==> config.mk <==
export PLATFORM = ihp-sg13g2
export DESIGN_NAME = psum_drain_collector_flat
export DESIGN_NICKNAME = d
export VERILOG_FILES = /design/src/rtl/psum_drain_collector_if.sv /design/src/rtl/psum_drain_collector.sv /design/src/flat_wrapper.sv
export SDC_FILE = /design/constraint.sdc
export NUM_CORES = 1
export LEC_CHECK = 0
export BUFFER_PORTS_ARGS = -buffer_cell sg13g2_buf_2
export CORE_MARGIN = 30
export CORE_UTILIZATION = 25
export DETAILED_ROUTE_END_ITERATION = 8
export PLACE_DENSITY = 0.49
export SYNTH_ARGS = -nofsm -noshare
export SYNTH_HDL_FRONTEND = slang
export SYNTH_SLANG_ARGS = --single-unit
==> constraint.sdc <==
create_clock -name i_clk -period 3.9 [get_ports i_clk]
set_clock_uncertainty 0.15 [all_clocks]
set_input_delay 0.585 -clock i_clk [delete_from_list [all_inputs] [get_ports i_clk]]
set_output_delay 0.585 -clock i_clk [all_outputs]
set_load 0.02 [all_outputs]
==> src/rtl/psum_drain_collector_if.sv <==
// Handshake bundle between the PE column output, the drain collector and the writeback path.
// Signal names keep their collector-side i_/o_ prefixes so both ends read the same.
interface psum_drain_collector_if #(
  parameter int BW2 = 16,
  parameter int OW  = 16,
  parameter int CW  = 3
);
  logic                  i_valid;
  logic signed [BW2-1:0] i_psum;
  logic                  o_in_ready;
  logic                  i_clear;
  logic                  o_valid;
  logic signed [OW-1:0]  o_data;
  logic                  i_ready;
  logic [CW-1:0]         o_count;
  logic                  o_sat;

  modport slave (
    input  i_valid, i_psum, i_clear, i_ready,
    output o_in_ready, o_valid, o_data, o_count, o_sat
  );

  modport master (
    output i_valid, i_psum, i_clear, i_ready,
    input  o_in_ready, o_valid, o_data, o_count, o_sat
  );
endinterface

==> src/rtl/psum_drain_collector.sv <==
// Accumulates K psum beats per result, saturates to OW bits and queues results in a small FIFO.
// Optional macro DRAIN_ROUND_SHIFT_EN adds a round-half-up arithmetic right shift by SHIFT before saturation.
module psum_drain_collector #(
  parameter int BW2   = 16,
  parameter int AW    = 24,
  parameter int OW    = 16,
  parameter int K     = 4,
  parameter int DEPTH = 4,
  parameter int SHIFT = 2
) (
  input  logic                    i_clk,
  input  logic                    i_rst,
  psum_drain_collector_if.slave   bus
);
  localparam int CNT_W = (K > 1) ? $clog2(K) : 1;
  localparam int PW    = $clog2(DEPTH);
  localparam int CW    = $clog2(DEPTH + 1);
`ifdef DRAIN_ROUND_SHIFT_EN
  localparam int RW    = AW + 1;
  localparam int RND   = (SHIFT == 0) ? 0 : (1 << ((SHIFT == 0) ? 0 : SHIFT - 1));
`else
  localparam int RW    = AW;
`endif
  localparam logic signed [RW-1:0] SAT_MAX = {{(RW-OW+1){1'b0}}, {(OW-1){1'b1}}};
  localparam logic signed [RW-1:0] SAT_MIN = ~SAT_MAX;

  if (K < 1)                              begin : g_bad_k     $error("K must be >= 1");                       end
  if (DEPTH < 2 || (DEPTH & (DEPTH-1)) != 0) begin : g_bad_depth $error("DEPTH must be a power of two >= 2"); end
  if (AW < BW2 + $clog2(K) || AW < OW)    begin : g_bad_aw    $error("AW too narrow");                        end
  if (SHIFT < 0)                          begin : g_bad_shift $error("SHIFT must be >= 0");                   end

  logic [CNT_W-1:0]     cnt;
  logic signed [AW-1:0] acc;
  logic [PW-1:0]        wr_ptr, rd_ptr;
  logic [CW-1:0]        count;
  logic                 sat;
  logic signed [OW-1:0] mem [DEPTH];

  logic                 full, in_ready, accept, last, push, pop;
  logic [CNT_W-1:0]     base_cnt;
  logic signed [AW-1:0] psum_ext, acc_base, acc_sum;
  logic signed [RW-1:0] res;
  logic signed [OW-1:0] sat_val;
  logic                 clamped;

  // A clear in the same cycle as a beat makes that beat the first of a fresh group.
  assign base_cnt = bus.i_clear ? '0 : cnt;
  assign last     = (base_cnt == CNT_W'(K - 1));
  assign full     = (count == CW'(DEPTH));
  assign in_ready = !((cnt == CNT_W'(K - 1)) && full);
  assign accept   = bus.i_valid && in_ready;
  assign push     = accept && last;
  assign pop      = (count != '0) && bus.i_ready;

  assign psum_ext = {{(AW-BW2){bus.i_psum[BW2-1]}}, bus.i_psum};
  assign acc_base = (base_cnt == '0) ? '0 : acc;
  assign acc_sum  = acc_base + psum_ext;

`ifdef DRAIN_ROUND_SHIFT_EN
  logic signed [RW-1:0] rounded;
  // One guard bit keeps the rounding add from wrapping at the top of the accumulator range.
  assign rounded = {acc_sum[AW-1], acc_sum} + RW'(RND);
  assign res     = rounded >>> SHIFT;
`else
  assign res     = acc_sum;
`endif

  always_comb begin
    clamped = 1'b1;
    sat_val = res[OW-1:0];
    if (res > SAT_MAX)      sat_val = SAT_MAX[OW-1:0];
    else if (res < SAT_MIN) sat_val = SAT_MIN[OW-1:0];
    else                    clamped = 1'b0;
  end

  // NOTE: sequential state uses non-blocking assignments so every register samples pre-edge values.
  always_ff @(posedge i_clk or posedge i_rst) begin
    if (i_rst) begin
      cnt    <= '0;
      acc    <= '0;
      wr_ptr <= '0;
      rd_ptr <= '0;
      count  <= '0;
      sat    <= 1'b0;
    end else begin
      if (accept) begin
        acc <= acc_sum;
        cnt <= last ? '0 : base_cnt + CNT_W'(1);
      end else if (bus.i_clear) begin
        cnt <= '0;
      end
      if (push) begin
        wr_ptr <= wr_ptr + PW'(1);
        if (clamped) sat <= 1'b1;
      end
      if (pop) rd_ptr <= rd_ptr + PW'(1);
      case ({push, pop})
        2'b10:   count <= count + CW'(1);
        2'b01:   count <= count - CW'(1);
        default: count <= count;
      endcase
    end
  end

  // NOTE: result storage is not reset; o_data is forced to zero whenever the FIFO is empty.
  always_ff @(posedge i_clk) begin
    if (push) mem[wr_ptr] <= sat_val;
  end

  assign bus.o_in_ready = in_ready;
  assign bus.o_valid    = (count != '0);
  assign bus.o_data     = (count != '0) ? mem[rd_ptr] : '0;
  assign bus.o_count    = count;
  assign bus.o_sat      = sat;
endmodule

==> src/flat_wrapper.sv <==
// flat-port wrapper written by rule: the top's interface ports become plain ports
module psum_drain_collector_flat 
#(
  parameter int BW2   = 16,
  parameter int AW    = 24,
  parameter int OW    = 16,
  parameter int K     = 4,
  parameter int DEPTH = 4,
  parameter int SHIFT = 2
)
  (i_clk, i_rst, bus_i_valid, bus_i_psum, bus_i_clear, bus_i_ready, bus_o_in_ready, bus_o_valid, bus_o_data, bus_o_count, bus_o_sat);
  psum_drain_collector_if #(.BW2(BW2), .OW(OW), .CW(($clog2(DEPTH + 1)))) bus_i ();
  input  logic i_clk;
  input  logic i_rst;
  input wire logic [$bits(bus_i.i_valid)-1:0] bus_i_valid;
  input wire logic [$bits(bus_i.i_psum)-1:0] bus_i_psum;
  input wire logic [$bits(bus_i.i_clear)-1:0] bus_i_clear;
  input wire logic [$bits(bus_i.i_ready)-1:0] bus_i_ready;
  output wire logic [$bits(bus_i.o_in_ready)-1:0] bus_o_in_ready;
  output wire logic [$bits(bus_i.o_valid)-1:0] bus_o_valid;
  output wire logic [$bits(bus_i.o_data)-1:0] bus_o_data;
  output wire logic [$bits(bus_i.o_count)-1:0] bus_o_count;
  output wire logic [$bits(bus_i.o_sat)-1:0] bus_o_sat;
  assign bus_i.i_valid = bus_i_valid;
  assign bus_i.i_psum = bus_i_psum;
  assign bus_i.i_clear = bus_i_clear;
  assign bus_i.i_ready = bus_i_ready;
  assign bus_o_in_ready = bus_i.o_in_ready;
  assign bus_o_valid = bus_i.o_valid;
  assign bus_o_data = bus_i.o_data;
  assign bus_o_count = bus_i.o_count;
  assign bus_o_sat = bus_i.o_sat;
  psum_drain_collector #(.BW2(BW2), .AW(AW), .OW(OW), .K(K), .DEPTH(DEPTH), .SHIFT(SHIFT)) u_core (.i_clk(i_clk), .i_rst(i_rst), .bus(bus_i));
endmodule
==> run_results.csv, run 1 <==
group,metric,value,unit
routing,drt_iter0_markers,240,
floorplan,num_io_pins,43,
sta,drv_fanout,1,
floorplan,die_y,280,um
placement,dp_slack,0.562,ns
clocking,clockBufferDepth,2,
routing,vias,5676,
routing,wl_per_cell,28.3,um
yosys,synth_comb_area_leader,"simple AND/OR/NAND/NOR gates",
layout,areaGrowthSynthToFinish,11.6,%
placement,port_buffers,42,
yosys,ys_seq_elements,98,
sta,finalHoldViolCount,0,
sta,fin_crit_sh,77.7,%
yosys,yosysUniqueCellTypes,38,
yosys,syn_avg_cell_area,15.0,um^2
sta,slew_violations,0,
power_and_ir_drop,sequentialPowerShare,45.2,%
routing,drc,0,
floorplan,initial_core_util,25.1,%
setup_path,cpMaxStageDelayCell,"a21o_2",
routing,wl,26200,um
clocking,cts_hold_buf,0,
floorplan,die_x,280,um
clocking,cts_inserted_buffers,17,
clocking,postCtsSetupRepairBufs,0,
routing,viasPerCell,6.12,
floorplan,num_rows,58,
clocking,cts.clk_slew.worst_paths,0.03,ns
yosys,synth-simple-area-share,22.2,%
floorplan,core_area,48000,um^2
sta,fmax,330,MHz
yosys,netlist_instances,805,
clocking,clock_sinks,98,
clocking,htree_levels,4,
setup_path,crit_fanout,8,
run_status,status,"finished, violations left",
layout,drive_gt1_share,9.60,%
yosys,netlist_area,12000,um^2
sta,setup_tns,0,ns
yosys,synth-xor-area-share,5.66,%
global_routing,grt_pass1_wl,39500,um
run_status,violations,"max-fanout violations",
routing,wirelength_metal2,14000,um
routing,first_pass_iters,5,
setup_path,path_cells,"buf_2 > inv_1 > nand2_1 > buf_1 > a21o_1 > nand3_1 > nor2_1 > a21o_1 > nand3b_1 > nand4_1 > nor4_2 > a21o_2 > buf_2 > a21oi_2 > o21ai_1",
routing,dr_wl_metal3,11700,um
layout,fill_cells,3291,
yosys,synth_mux_area_share,8.07,%
sta,setup_viol,0,
setup_path,cp-end-kind,"register",
yosys,ys_seq_area_share,39.9,%
yosys,synth_compound_area_share,15.6,%
power_and_ir_drop,p_leak,2210,nW
clocking,clk_latency,0.30,ns
sta,holdWs,0.135,ns
sta,period_needed,3.03,ns
global_routing,grt_max_degree,17,
global_routing,grt_use_total,4.46,%
power_and_ir_drop,vdd_drop_max,3.53,mV
power_and_ir_drop,switching_share,28.7,%
layout,nNetsFinal,936,
sta,rsz0062_at_grt,"false",
power_and_ir_drop,switchingPower,1.20,mW
flow_run,drv_cap,0,
setup_path,crit_type,"in2reg",
placement,dpl.hpwl,21000,um
layout,multiInputGateArea,6200,um^2
worst_hold_path,hold_class,"reg2reg",
global_routing,overflow,0,
sta,slew_headroom,83.7,%
setup_path,arrival,3.05,ns
floorplan,dieArea,78100,um^2
placement,gp_congestion,0.472,
clocking,post_cts_resized,0,
yosys,ys_warn_count,1,
layout,n_antenna_cell,0,
floorplan,num_tap_cells,0,
global_routing,grt_antenna_before_repair,0,
clocking,tritoncts,"done",
setup_path,critPathLaunchType,"input port",
routing,wl_metal4,479,um
power_and_ir_drop,power.share.combinational,32.0,%
clocking,root_buffer,"buf_8",
setup_path,cp_slowest_stage_delay,0.25,ns
power_and_ir_drop,p_clk_share,22.8,%
routing,antenna_left,0,
setup_path,cp_data_required_time,3.92,ns
power_and_ir_drop,power.internal,2.98,mW
layout,seqCellArea,4800,um^2
global_routing,grt_pass1_vias,5776,
power_and_ir_drop,powerDensity,311,nW/um^2
sta,worst_pin_slew,0.409,ns
sta,final.setup.worst_slack,0.870,ns
logic make-up (layout without fill, tap and decap cells):
logic type / Yosys count / count (layout)
AO/OA/AOI/OAI: 187 / 187
XOR/XNOR: 47 / 47
buffers and inverters: 131 / 190
flip-flops: 98 / 98
multiplexers: 36 / 36
other: 1 / 64
AND/OR/NAND/NOR: 305 / 305
routing by layer:
layer | GRT usage (%) | up-vias | part of all wire [%]
Metal1 | - | 3013 | -
Metal2 | 10.9 | 2589 | 54
Metal5 | 0 | - | 0
Metal4 | 0 | 0 | 1.8
Metal3 | 7.31 | 74 | 45
synth_stat cells (all sizes together):
| cell | count | area [um^2] |
|---|---|---|
| dfrbpq | 98 | 4800 |
| nand2 | 89 | 682 |
| buf | 75 | 731 |
| nor2 | 67 | 504 |
| o21ai | 63 | 572 |
| a21oi | 57 | 544 |
| inv | 56 | 305 |
| a22oi | 54 | 586 |
| xnor2 | 35 | 508 |
| nor2b | 32 | 290 |
| nand3 | 24 | 218 |
| mux2 | 20 | 363 |
| nor3 | 18 | 163 |
| mux4 | 16 | 610 |
| or2 | 15 | 136 |
| nand2b | 14 | 138 |
| nand4 | 14 | 152 |
| xor2 | 12 | 174 |
| a21o | 9 | 116 |
| and2 | 9 | 81.6 |
| and3 | 5 | 63.5 |
| nor4 | 5 | 65.3 |
| a221oi | 4 | 58.1 |
| and4 | 4 | 58.1 |
| nand3b | 4 | 50.8 |
| or3 | 4 | 50.8 |
| or4 | 1 | 14.5 |
| tiehi | 1 | 7.26 |
final timing paths:
kind                                       start           endpoint  slack [ns]  cells past startpoint
worst min register to register  u_core.mem[2][1]   u_core.mem[2][1]        0.13                      2
worst max-delay path                 bus_i_clear   u_core.mem[2][1]        0.87                     15
max in group asynchronous                  i_rst      u_core.acc[5]        2.59                      4
worst max register to register     u_core.cnt[1]  u_core.mem[2][12]        0.88                     16
worst min-delay path            u_core.mem[2][1]   u_core.mem[2][1]        0.13                      2
min in group asynchronous                  i_rst     u_core.acc[15]        0.46                      2
registers in the layout (all words and copies together), names as in the netlist:
signal	count
u_core.rd_ptr	2
u_core.mem	64
u_core.acc	24
u_core.bus.o_count	3
u_core.bus.o_sat	1
u_core.cnt	2
u_core.wr_ptr	2
worst max-delay path: cells and delay by family:
kind | cells | cell delay, ns
AOI/OAI and AO/OA | 5 | 0.82
buffers and inverters | 4 | 0.59
and+or+nand+nor | 6 | 1.03
layout by cell type (no fill, tap or decap), types with 5 or more instances in the layout:
cell,instances
nor2b_1,32
buf_2,47
xnor2_1,35
nand3_1,24
nor3_1,18
a22oi_1,54
nor2_2,5
and2_1,9
o21ai_1,63
nand2b_1,12
dfrbpq_1,98
a21oi_1,52
mux4_1,16
and3_1,5
inv_1,70
nor2_1,62
nand2_1,79
tiehi,64
a21o_1,8
a21oi_2,5
buf_1,55
nand2_2,10
xor2_1,12
buf_16,16
or2_1,15
nand4_1,14
mux2_1,20
area by class of cell:
class                      instances  area share, %
multi-input combinational        575           46.2
sequential                        98           35.7
timing repair buffer             103           6.25
clock buffer                      17           5.58
tie                               64           3.46
inverter                          56           2.27
clock inverter                    14          0.567
through the flow:
| step | instances | utilization (%) | power (mW) | area, um^2 |
|---|---|---|---|---|
| after global placement | 896 | 26.3 | 3.27 | 12600 |
| after CTS | 927 | 28.0 | 4.24 | 13400 |
| final | 927 | 28.0 | 4.18 | 13400 |
| after floorplan | 868 | - | 2.89 | 12500 |
| after detailed placement | 896 | 26.3 | 3.27 | 12600 |
| after global routing | 927 | 28.0 | 4.42 | 13400 |
power by group through the flow:
| stage | sequential (mW) | combinational (mW) | clock (mW) |
|---|---|---|---|
| after floorplan | 1.80 | 1.09 | 0 |
| after global placement | 1.91 | 1.36 | 0 |
| after detailed placement | 1.91 | 1.36 | 0 |
| after CTS | 1.90 | 1.37 | 0.973 |
| after global routing | 1.92 | 1.49 | 1.01 |
| final | 1.89 | 1.34 | 0.952 |
No activity file was read; power rests on OpenSTA's default activity.
==> run 2: changes to the inputs <==
- clock period: 3.9 -> 3.15 ns (I/O delays scaled with it)
==> run 2 against run 1 <==
Clock power up 23%. Die area unchanged. Cell count up 2.2%. The run still ends with max-fanout violations unresolved. Sequential power up 24%.
==> run_results.csv, run 2 (synthesis results as in run 1) <==
group,metric,value,unit
floorplan,num_tap_cells,0,
setup_path,critPathLaunchType,"register",
clocking,post_cts_resized,0,
placement,gp_congestion,0.475,
routing,wl_metal4,590,um
routing,wl,26300,um
floorplan,die_x,280,um
routing,wl_per_cell,27.8,um
layout,stdcell_count,947,
setup_path,cp-end-kind,"register",
clocking,tritoncts,"done",
routing,viasPerCell,6.01,
layout,largest-register,"u_core.mem",
sta,finalHoldViolCount,0,
clocking,cts_inserted_buffers,17,
clocking,clk_latency,0.30,ns
setup_path,path_cells,"or2_1 > nand2_1 > buf_1 > buf_1 > a21o_1 > nand3_1 > nor2_1 > a21o_1 > mux2_1 > a21o_1 > nor4_2 > a21o_2 > buf_2 > a21oi_2 > o21ai_1",
setup_path,cpMaxStageDelayCell,"a21o_1",
floorplan,initial_core_util,25.1,%
sta,rsz0062_at_grt,"false",
routing,drt_iter0_markers,248,
clocking,root_buffer,"buf_8",
power_and_ir_drop,switching_share,28.6,%
sta,holdWs,0.131,ns
global_routing,grt_antenna_before_repair,0,
placement,dpl.hpwl,21300,um
global_routing,grt_pass1_wl,40500,um
sta,worst_pin_slew,0.622,ns
clocking,cts.clk_slew.worst_paths,0.03,ns
global_routing,grt_pass1_vias,5927,
setup_path,cp_data_required_time,3.16,ns
sta,period_needed,2.76,ns
setup_path,crit_type,"reg2reg",
clocking,clock_sinks,98,
power_and_ir_drop,sequentialPowerShare,45.2,%
layout,nNetsFinal,956,
power_and_ir_drop,power.share.combinational,32.3,%
setup_path,crit_fanout,7,
global_routing,grt_use_total,4.54,%
floorplan,core_area,48000,um^2
layout,areaGrowthSynthToFinish,13.3,%
layout,n_antenna_cell,0,
clocking,postCtsSetupRepairBufs,0,
setup_path,arrival,2.77,ns
flow_run,drv_cap,0,
worst_hold_path,hold_class,"reg2reg",
floorplan,num_rows,58,
global_routing,overflow,0,
routing,antenna_left,0,
sta,fin_crit_sh,87.7,%
placement,port_buffers,42,
sta,slew_headroom,75.2,%
clocking,cts_hold_buf,0,
setup_path,cp_common_cell,"a21o_1",
sta,setup_viol,0,
routing,dr_wl_metal3,11600,um
run_status,status,"finished, violations left",
routing,vias,5692,
power_and_ir_drop,power.internal,3.70,mW
sta,drv_fanout,1,
floorplan,dieArea,78100,um^2
layout,final_common_cell,"dfrbpq_1",
floorplan,num_io_pins,43,
power_and_ir_drop,p_leak,2200,nW
layout,largest_reg_flops,64,
global_routing,grt_max_degree,17,
routing,drc,0,
clocking,clockBufferDepth,2,
run_status,violations,"max-fanout violations",
setup_path,cp_slowest_stage_delay,0.24,ns
power_and_ir_drop,vdd_drop_max,6.69,mV
power_and_ir_drop,p_clk_share,22.5,%
floorplan,die_y,280,um
routing,wirelength_metal2,14100,um
sta,fmax,362,MHz
layout,drive_gt1_share,9.82,%
routing,first_pass_iters,4,
layout,final_cell_mix,"98 x dfrbpq_1, 79 x nand2_1, 71 x buf_1, 70 x inv_1, 64 x tiehi",
sta,setup_tns,0,ns
power_and_ir_drop,powerDensity,380,nW/um^2
sta,slew_violations,0,
placement,place_inst,916,
clocking,htree_levels,4,
power_and_ir_drop,switchingPower,1.48,mW
## run 2: critical path: cells and delay by family (launching register included)
kind                   cells  cell delay [ns]
buffers and inverters      3             0.46
and+or+nand+nor            5             0.72
DFF                        1             0.22
AOI/OAI and AO/OA          6             0.88
muxes                      1             0.20
## run 2: path summary, 6_finish.rpt
check	from	end	slack, ns	cells past startpoint
worst max-delay path	u_core.cnt[0]	u_core.mem[2][1]	0.39	15
worst max register to register	u_core.cnt[0]	u_core.mem[2][1]	0.39	15
max in group asynchronous	i_rst	u_core.bus.o_count[0]	1.96	4
worst min register to register	u_core.mem[3][1]	u_core.mem[3][1]	0.13	2
worst min-delay path	u_core.mem[3][1]	u_core.mem[3][1]	0.13	2
min in group asynchronous	i_rst	u_core.acc[19]	0.39	2
## run 2: final cells by class
cell class,count,area (um^2)
Timing Repair Buffer,123,1050
Tie cell,64,464
Multi-Input combinational cell,575,6200
Clock inverter,14,76.2
Inverter,56,305
Fill cell,3303,34300
Sequential cell,98,4800
Clock buffer,17,749
## run 2: through the flow
stage / util (%) / cell area, um^2 / power (mW) / worst slack (ns)
after global placement: 26.7 / 12800 / 4.06 / 0.153
after CTS: 28.4 / 13600 / 5.26 / 0.340
after floorplan: - / 12500 / 3.58 / 0.579
after global routing: 28.4 / 13600 / 5.50 / 0.142
final: 28.4 / 13600 / 5.19 / 0.387
after detailed placement: 26.7 / 12800 / 4.07 / 0.144
## run 2: power groups by stage
stage	combinational (mW)	clock (mW)	sequential [mW]
detailed placement	1.71	0	2.36
global placement	1.70	0	2.36
floorplan	1.35	0	2.23
global route	1.87	1.25	2.38
CTS	1.71	1.20	2.35
finish	1.68	1.17	2.34
## run 2: per-layer routing
metal | GRT usage (%) | share of wire (%)
Metal2 | 11.4 | 54
Metal3 | 7.17 | 44
Metal4 | 0.0553 | 2.2
Metal5 | 0 | 0
==> run 3: changes to the inputs <==
- GPL_TIMING_DRIVEN: not set -> 0
- MAX_ROUTING_LAYER: not set -> Metal4
==> run 3 against run 2 <==
The flow still finishes with violations (max-fanout violations). First-iteration DRC count grew 19%. Combinational power grew 13%. Maximum frequency shrank 7.3%.
==> run_results.csv, run 3 (synthesis results as in run 1) <==
group,metric,value,unit
run_status,status,"finished, violations left",
run_status,violations,"max-fanout violations",
placement,place_inst,951,
routing,first_pass_iters,5,
layout,n_antenna_cell,0,
global_routing,grt_use_total,6.88,%
clocking,clk_latency,0.31,ns
clocking,tritoncts,"done",
floorplan,num_tap_cells,0,
placement,port_buffers,33,
placement,dpl-instance-area,13200,um^2
clocking,root_buffer,"buf_8",
setup_path,cp-end-kind,"register",
sta,fmax,336,MHz
setup_path,crit_type,"in2reg",
global_routing,grt_pass1_vias,6274,
routing,wl_per_cell,29.2,um
placement,dpl.hpwl,22600,um
global_routing,grt_max_degree,17,
layout,final_cell_mix,"106 x buf_1, 98 x dfrbpq_1, 79 x nand2_1, 69 x inv_1, 64 x tiehi",
layout,areaGrowthSynthToFinish,17.6,%
setup_path,crit_fanout,8,
sta,setup_tns,0,ns
setup_path,reg2reg_to,"u_core.mem[1][8]",
setup_path,arrival,3.01,ns
floorplan,core_area,48000,um^2
clocking,clock_sinks,98,
layout,seqCellArea,4800,um^2
clocking,cts_inserted_buffers,17,
power_and_ir_drop,vdd_drop_max,3.28,mV
setup_path,critPathBufInv,7,
floorplan,die_x,280,um
clocking,cts.clk_slew.worst_paths,0.03,ns
sta,drv_fanout,1,
global_routing,overflow,0,
placement,gp_congestion,0.577,
power_and_ir_drop,powerDensity,377,nW/um^2
layout,stdcell_count,996,
floorplan,num_io_pins,43,
routing,viasPerCell,6.08,
power_and_ir_drop,p_leak,2170,nW
floorplan,initial_core_util,25.1,%
power_and_ir_drop,power,5.33,mW
layout,drive_gt1_share,11.1,%
clocking,cts_hold_buf,0,
setup_path,r2r-start,"u_core.cnt[0]",
sta,slew_headroom,77.0,%
sta,fin_crit_sh,94.6,%
setup_path,path_delay_family,"simple AND/OR/NAND/NOR gates",
worst_hold_path,hp-start,"u_core.mem[1][1]",
setup_path,cpMaxStageDelayCell,"o21ai_1",
global_routing,grt_antenna_before_repair,0,
layout,fin_util,29.5,%
routing,vias,6056,
setup_path,path_cells,"buf_2 > buf_4 > inv_2 > nand2_1 > buf_4 > buf_2 > a21o_1 > nand3_1 > nor2_2 > a21o_1 > buf_8 > nand3b_1 > nand4_1 > nor4_2 > buf_1 > a21oi_2 > o21ai_1 > mux2_1",
layout,final_common_cell,"buf_1",
sta,period_needed,2.98,ns
routing,antenna_left,0,
layout,largest-register,"u_core.mem",
routing,drc,0,
worst_hold_path,min_to,"u_core.mem[1][1]",
setup_path,critPathLaunchType,"input port",
clocking,clockBufferDepth,2,
placement,dp_slack,-0.641,ns
layout,fill_cells,3273,
sta,slew_violations,0,
setup_path,cp_data_required_time,3.18,ns
setup_path,cp_slowest_stage_delay,0.33,ns
flow_run,drv_cap,0,
floorplan,num_rows,58,
sta,holdWs,0.133,ns
layout,largest_reg_flops,64,
routing,wl,29000,um
clocking,htree_levels,4,
floorplan,die_y,280,um
global_routing,grt_pass1_wl,43700,um
sta,final.setup.worst_slack,0.170,ns
sta,finalHoldViolCount,0,
layout,multiInputGateArea,6220,um^2
setup_path,rrSetupSlack,0.18,ns
setup_path,r2r_cells,18,
layout,finish.instance_area,14200,um^2
sta,worst_pin_slew,0.578,ns
layout,nNetsFinal,1005,
sta,setup_viol,0,
worst_hold_path,min_path_cells,2,
floorplan,dieArea,78100,um^2
routing,drt_iter0_markers,296,
worst_hold_path,hold_class,"reg2reg",
run 3: per-layer routing:
metal | routed length [um] | vias up | GRT usage (%)
Metal5 | 0 | - | -
Metal4 | 740 | 0 | 0
Metal3 | 13600 | 132 | 8.50
Metal2 | 14700 | 2779 | 11.7
Metal1 | - | 3145 | -
run 3: layout make-up:
| class | count | area share (%) |
|---|---|---|
| multi-input cells | 575 | 43.9 |
| flip-flops and latches | 98 | 33.9 |
| inverters | 56 | 2.17 |
| clock buffers | 17 | 5.29 |
| tie cells | 64 | 3.28 |
| repair buffers | 97 | 5.77 |
| plain buffers | 75 | 5.16 |
| clock inverters | 14 | 0.538 |
run 3: worst min-delay path, delay by kind of cell (launching register included):
kind            cells  cell delay [ns]
flops               1             0.18
compound gates      1             0.04
simple gates        1             0.04
run 3: worst max path at each step:
| stage | startpoint | to | slack, ns | cells after the start |
|---|---|---|---|---|
| after floorplan | bus_i_psum[0] | u_core.mem[1][9] | 0.58 | 17 |
| after global routing | u_core.cnt[0] | u_core.mem[1][8] | -0.01 | 18 |
| after CTS | bus_i_clear | u_core.mem[1][3] | 0.02 | 20 |
| after global placement | bus_i_psum[0] | u_core.mem[2][8] | -0.09 | 14 |
| after detailed placement | bus_i_clear | u_core.mem[2][6] | -0.64 | 20 |
| final | bus_i_clear | u_core.mem[1][8] | 0.17 | 18 |
run 3: report_power, final:
group / internal, mW / switching, mW
sequential: 2.13 / 0.107
combinational: 0.872 / 1.03
clock: 0.775 / 0.414
total: 3.78 / 1.55
run 3: repair_timing:
action,4_1_cts,5_1_grt
pin swaps,3,7
resized for setup,6,12
setup endpoints to repair,52,49
setup buffers,3,11
